[src/rtl/pipeline_hazard_unit.sv]
`default_nettype none
// ============================================================================
// Module   : pipeline_hazard_unit
// Brief    : RAW hazard detection, stall/flush control and EX operand
//            forwarding for a 5-stage in-order pipeline.
// Revision : 1.0 - initial release
// ============================================================================
module pipeline_hazard_unit #(
    parameter int FORWARDING = 1
) (
    input  logic        clock,
    input  logic        reset,
    input  logic        id_valid,
    input  logic [4:0]  id_rs1,
    input  logic [4:0]  id_rs2,
    input  logic        id_uses_rs1,
    input  logic        id_uses_rs2,
    input  logic [4:0]  id_rd,
    input  logic        id_reg_write,
    input  logic        id_is_load,
    input  logic        ex_redirect,
    output logic        pc_write_enable,
    output logic        if_id_write_enable,
    output logic        if_id_flush,
    output logic        id_ex_bubble,
    output logic [1:0]  forward_a_select,
    output logic [1:0]  forward_b_select,
    output logic [31:0] stall_cycles
);

    typedef struct packed {
        logic       valid;
        logic [4:0] rd;
        logic       reg_write;
        logic       is_load;
        logic [4:0] rs1;
        logic [4:0] rs2;
        logic       uses_rs1;
        logic       uses_rs2;
    } sb_entry_t;

    sb_entry_t   r_ex;
    sb_entry_t   r_mem;
    sb_entry_t   r_wb;
    sb_entry_t   w_id_entry;
    logic [31:0] r_stall_cycles;
    logic        w_stall;
    logic        w_stall_applied;
    logic [1:0]  w_fwd_a;
    logic [1:0]  w_fwd_b;
    logic        w_unused_fields;

    // x0 is hard-wired zero, so a write to it is never a producer.
    function automatic logic f_match(input sb_entry_t e, input logic [4:0] src,
                                     input logic uses);
        return e.valid && e.reg_write && (e.rd != 5'd0) && uses && (e.rd == src);
    endfunction

    function automatic logic [1:0] f_fwd_sel(input sb_entry_t mem_e, input sb_entry_t wb_e,
                                             input logic [4:0] src, input logic uses);
        if (f_match(mem_e, src, uses)) begin
            return 2'd1;
        end else if (f_match(wb_e, src, uses)) begin
            return 2'd2;
        end
        return 2'd0;
    endfunction

    generate
        if (FORWARDING != 0) begin : g_forwarding
            // Only a load in EX cannot be bypassed; everything else forwards.
            assign w_stall = id_valid && r_ex.is_load &&
                             (f_match(r_ex, id_rs1, id_uses_rs1) ||
                              f_match(r_ex, id_rs2, id_uses_rs2));
            assign w_fwd_a = f_fwd_sel(r_mem, r_wb, r_ex.rs1, r_ex.uses_rs1);
            assign w_fwd_b = f_fwd_sel(r_mem, r_wb, r_ex.rs2, r_ex.uses_rs2);
        end else begin : g_stall_only
            assign w_stall = id_valid &&
                             (f_match(r_ex,  id_rs1, id_uses_rs1) ||
                              f_match(r_ex,  id_rs2, id_uses_rs2) ||
                              f_match(r_mem, id_rs1, id_uses_rs1) ||
                              f_match(r_mem, id_rs2, id_uses_rs2) ||
                              f_match(r_wb,  id_rs1, id_uses_rs1) ||
                              f_match(r_wb,  id_rs2, id_uses_rs2));
            assign w_fwd_a = 2'd0;
            assign w_fwd_b = 2'd0;
        end
    endgenerate

    assign w_stall_applied = w_stall && !ex_redirect;

    always_comb begin
        pc_write_enable    = 1'b1;
        if_id_write_enable = 1'b1;
        if_id_flush        = 1'b0;
        id_ex_bubble       = 1'b0;
        forward_a_select   = w_fwd_a;
        forward_b_select   = w_fwd_b;
        if (!reset) begin
            pc_write_enable    = 1'b0;
            if_id_write_enable = 1'b0;
            id_ex_bubble       = 1'b1;
            forward_a_select   = 2'd0;
            forward_b_select   = 2'd0;
        end else if (ex_redirect) begin
            if_id_flush        = 1'b1;
            id_ex_bubble       = 1'b1;
        end else if (w_stall) begin
            pc_write_enable    = 1'b0;
            if_id_write_enable = 1'b0;
            id_ex_bubble       = 1'b1;
        end
    end

    always_comb begin
        w_id_entry          = '0;
        w_id_entry.valid    = id_valid && !id_ex_bubble;
        w_id_entry.rd       = id_rd;
        w_id_entry.reg_write= id_reg_write;
        w_id_entry.is_load  = id_is_load;
        w_id_entry.rs1      = id_rs1;
        w_id_entry.rs2      = id_rs2;
        w_id_entry.uses_rs1 = id_uses_rs1;
        w_id_entry.uses_rs2 = id_uses_rs2;
    end

    always_ff @(posedge clock or negedge reset) begin
        if (!reset) begin
            r_ex           <= '0;
            r_mem          <= '0;
            r_wb           <= '0;
            r_stall_cycles <= 32'd0;
        end else begin
            r_wb  <= r_mem;
            r_mem <= r_ex;
            r_ex  <= w_id_entry;
            if (w_stall_applied) begin
                r_stall_cycles <= r_stall_cycles + 32'd1;
            end
        end
    end

    assign stall_cycles    = r_stall_cycles;
    assign w_unused_fields = ^{r_ex, r_mem, r_wb};

endmodule
`default_nettype wire

[config.mk]
export PLATFORM = ihp-sg13g2
export DESIGN_NAME = pipeline_hazard_unit
export DESIGN_NICKNAME = d
export VERILOG_FILES = /design/src/rtl/pipeline_hazard_unit.sv
export SDC_FILE = /design/constraint.sdc
export NUM_CORES = 1
export LEC_CHECK = 0
export ABC_AREA = 1
export ABC_CLOCK_PERIOD_IN_PS = 2300
export BUFFER_PORTS_ARGS = -buffer_cell sg13g2_buf_2
export CELL_PAD_IN_SITES_DETAIL_PLACEMENT = 0
export CELL_PAD_IN_SITES_GLOBAL_PLACEMENT = 2
export CORE_MARGIN = 25
export CORE_UTILIZATION = 40
export DETAILED_ROUTE_END_ITERATION = 6
export PLACE_DENSITY = 0.91
export SKIP_CTS_REPAIR_TIMING = 1
export SLEW_MARGIN = 10
export SYNTH_ARGS = -nofsm -noshare
export SYNTH_HDL_FRONTEND = slang
export SYNTH_SLANG_ARGS = --single-unit
[constraint.sdc]
create_clock -name clock -period 2.3 [get_ports clock]
set_clock_uncertainty 0.05 [all_clocks]
set_input_delay 0.23 -clock clock [delete_from_list [all_inputs] [get_ports clock]]
set_output_delay 0.23 -clock clock [all_outputs]
set_load 0.02 [all_outputs]
=== After elaboration in Yosys (flattened, before gate mapping) ===
Index checks and enable logic that the tools add are counted.

* Bits in registers: 66
* Bits of input ports: 23
* Output and inout bits: 40
* Logic and storage cells: 70

* Add/sub/neg operators: 1
* Equality and inequality tests: 6
* Muxes and demuxes: 20
* Reductions and logical operators: 28

{| class="wikitable"
|+ Operators with widths
! operator !! count
|-
| $add 32x1->32 const B || 1
|-
| $eq 5x5->1 || 6
|-
| $logic_and 1x1->1 || 22
|-
| $mux 2 || 8
|-
| $reduce_bool 5->1 || 3
|-
| $mux 1 || 12
|-
| $logic_not 1->1 || 2
|-
| $logic_or 1x1->1 || 1
|}

=== Longest topological paths before layout ===
* Depth after elaboration: 11
* Gate-level depth with buffers: 15
* Depth with buffers taken out: 14

=== Worst setup path before layout ===
No wires, ideal clock.

* Path kind: register to register
* Start: reg r_stall_cycles[1] (netlist: stall_cycles[1])
* End: reg r_stall_cycles[30] (netlist: stall_cycles[30])
* Setup time: 0.119 ns
* Arrival time: 1.465 ns
* Data required time: 2.131 ns
* Slack: 0.666 ns
* Stages on the path, launching flop included: 13
* Path through: dfrbpq_1 > nand2_2 > nor2_2 > nand3_1 > nor2b_2 > nand2_2 > nor2b_2 > nand2_2 > nor3_2 > nand4_1 > nor3_2 > nand3_1 > nand2_1

* Cells in the longest elaborated chain, start to end: 1

{| class="wikitable"
|+ RTL lines
! what !! line !! source
|-
| start: declaration || 46 || <nowiki>logic [31:0] r_stall_cycles;</nowiki>
|-
| start signal: assignment || 138 || <nowiki>r_stall_cycles <= r_stall_cycles + 32'd1;</nowiki>
|-
| $add 32x1->32 || 138 ||
|}

Every way passes these cells.
A chain may end at the register's enable or synchronous reset.

=== Worst setup path after layout ===
* Start: in id_rs2[2]
* End: out if_id_write_enable

* Cells in the longest elaborated chain, start to end: 7

{| class="wikitable"
|+ RTL lines
! what !! line !! source
|-
| start: declaration || 15 || <nowiki>input logic [4:0] id_rs2,</nowiki>
|-
| $eq 5x5->1 || 56 || <nowiki>return e.valid && e.reg_write && (e.rd != 5'd0) && uses && (e.rd == src);</nowiki>
|-
| $logic_and 1x1->1 || 56 ||
|-
| $logic_or 1x1->1 || 73 || <nowiki>(f_match(r_ex, id_rs1, id_uses_rs1) ||</nowiki>
|-
| $logic_and 1x1->1 || 72 || <nowiki>assign w_stall = id_valid && r_ex.is_load &&</nowiki>
|-
| $mux 1 || 108 || <nowiki>end else if (w_stall) begin</nowiki>
|-
| $mux 1 || 105 || <nowiki>end else if (ex_redirect) begin</nowiki>
|-
| $mux 1 || 99 || <nowiki>if (!reset) begin</nowiki>
|-
| end: declaration || 23 || <nowiki>output logic if_id_write_enable,</nowiki>
|}

Every way passes these cells.

==> flow_summary_export.csv <==
group,metric,value,unit
synthesis,ys_seq_elements,66,
route,ant_nets,0,
synthesis,netlist_area,5180,sq um
pwr,p_per_area,383,nW/um^2
floorplanning,die_h,164,um
floorplanning,initial_core_util,41.7,%
synthesis,ys.flop_type,"dfrbpq_1",
synthesis,synth-warning-count,1,
synthesis,avgSynthCellArea,18.8,sq um
route,wl,9300,um
layout,area_growth,27.5,%
critical_path,r2r_slack,0.52,ns
route,dr.pass1.iters,4,
critical_path,crit_path_start_kind,"input port",
route,dr_total_vias,2110,
floorplanning,design.core.area,12400,sq um
timing,timing.hold.ws,0.0748,ns
layout,antennaDiodeCount,0,
critical_path,crit_type,"input port to output pin",
timing,slew_headroom,88.4,%
placed_design,place_ws,0.521,ns
pwr,vdd_ir_drop_max,5.91,mV
route,wl_metal3,4130,um
route,drt_iter0_markers,64,
critical_path,reg2reg_depth,12,
clock_network,ctsHtreeMaxLevel,4,
placed_design,gp_congestion,0.502,
global_routing,grt_max_degree,17,
route,wirelength_metal2,5120,um
job,drv_cap,0,
outcome,violations,"fanout limit",
floorplanning,fp.dieW,164,um
synthesis,synthTopCellsByCount,"dfrbpq_1 (66), nand2_1 (37), inv_1 (30)",
floorplanning,num_rows,29,
critical_path,cp-startpoint,"id_rs2[2]",
critical_path,required,2.02,ns
timing,min_period,1.86,ns
global_routing,grt_pass1_vias,2163,
layout,final_nets,410,
floorplanning,die_area,26800,sq um
timing,hold_viol_final,0,
route,route.detailed.drc,0,
critical_path,r2r-end,"stall_cycles[30]",
clock_network,clock_sinks,66,
clock_network,cts_tree,"built",
clock_network,clock_latency,0.33,ns
critical_path,r2r-start,"stall_cycles[1]",
pwr,p_leak,0.402,uW
clock_network,clk_pin_slew,0.03,ns
timing,tightest_slew,0.291,ns
global_routing,grt.total_usage,4.92,%
timing,rsz0062_at_grt,"false",
pwr,power,2530,uW
synthesis,yosysMostFrequentCell,"dfrbpq_1",
synthesis,syn_inst,276,
placed_design,post-dp-hpwl,7500,um
worst_hold_path,hold_class,"input port to asynchronous set/reset pin",
layout,fin_util,53.2,%
layout,drive_gt1_share,22.8,%
floorplanning,nWellTaps,0,
timing,setup_tns,0,ns
synthesis,netlist.area_leader.share,62.4,%
timing,setup_ws,0.445,ns
floorplanning,io_pins,63,
route,wl_per_cell,23.3,um
timing,setup_viol,0,
route,wl_metal4,46,um
clock_network,cts_buffer_depth,2,
timing,maxSlewViolCount,0,
timing,drv_fanout,1,
timing,finalCritPeriodShare,80.7,%
critical_path,endpoint_kind,"output pin",
clock_network,cts-root-buf,"buf_4",
global_routing,antenna_found_initial,0,
outcome,status,"finished, violations left",
placed_design,port_buffers,62,
synthesis,synth_nets,299,
critical_path,cp_data_arrival_time,1.58,ns
critical_path,cp-endpoint,"if_id_write_enable",
synthesis,yosysTopAreaCell,"dfrbpq_1",
critical_path,worstPathMaxFanout,7,
route,drt-vias-per-instance,5.29,
clock_network,numCtsBuffers,17,
global_routing,grt-ovfl-total,0,
synthesis,synth_cell_types,23,
global_routing,grt_first_pass_wirelength,14200,um
timing,fmax,539,MHz
synthesis,yosys-top-cells-area,"dfrbpq_1 (62%), xnor2_1 (5.6%), nand2_1 (5.2%), xor2_1 (4.5%), nor2_1 (3.6%)",
synthesis,seq_area_frac_synth,62.4,%
-- where the power goes --
| part | switching [uW] | internal, uW |
|---|---|---|
| clock | 322 | 542 |
| combinational | 46.0 | 52.5 |
| sequential | 16.1 | 1550 |
| total | 384 | 2150 |
-- routing by layer --
metal | share of wire, % | up-vias | track usage, %
Metal5 | 0 | - | 0
Metal4 | 0.49 | 0 | 0
Metal3 | 44 | 16 | 8.07
Metal2 | 55 | 918 | 12.0
Metal1 | - | 1176 | -
-- state kept, by name, indices dropped and copies added, names as in the netlist --
| signal | cells |
|---|---|
| stall_cycles | 32 |
| r_mem | 7 |
| r_wb | 7 |
| r_ex | 20 |
-- how the worst min path moves through the flow --
stage | from | endpoint | slack [ns] | cells after the start
after floorplan | r_ex[19] | r_mem[19] | 0.14 | 0
after global placement | r_mem[19] | r_wb[19] | 0.15 | 0
after detailed placement | r_mem[19] | r_wb[19] | 0.15 | 0
after CTS | id_reg_write | r_ex[13] | -0.08 | 1
after global routing | reset | stall_cycles[1] | 0.06 | 1
final | reset | stall_cycles[0] | 0.07 | 1
-- cells by family after synthesis --
logic type,after synthesis,synth area share (%)
simple gates,127,21.2
flops,66,62.4
xor+xnor,36,10.1
buf+inv,32,3.57
compound gates,15,2.70
-- worst max-delay path: stages --
cell and delay (ns):
dlygate4sd3_1 0.35, buf_2 0.09, inv_1 0.03, nand2_1 0.03, nand2_1 0.05, nor2_1 0.06
nand3_1 0.09, nand2_1 0.06, nand3_1 0.11, buf_1 0.15, inv_1 0.14, nor2b_1 0.07
buf_2 0.10
-- area by class of cell --
class                      instances  area, sq um
fill                             702         5810
sequential                        66         3230
multi-input combinational        178         1760
timing repair buffer              94          978
clock buffer                      17          392
inverter                          30          163
clock inverter                    14         76.2
-- metrics by stage --
step | area [sq um] | instances
final | 6600 | 399
after global routing | 6600 | 399
after CTS | 6280 | 379
after detailed placement | 5810 | 348
after global placement | 5810 | 348
after floorplan | 5180 | 276
-- cell usage in the layout, fill, tap and decap left out, types with 11 or more instances in the layout --
| cell | n |
|---|---|
| buf_1 | 11 |
| buf_8 | 16 |
| nor2_1 | 26 |
| dlygate4sd3_1 | 20 |
| a21oi_1 | 11 |
| buf_2 | 63 |
| nand3_1 | 15 |
| xnor2_1 | 20 |
| dfrbpq_1 | 66 |
| nand2_1 | 37 |
| inv_1 | 44 |
| xor2_1 | 16 |
(Power assumes the default switching activity.)
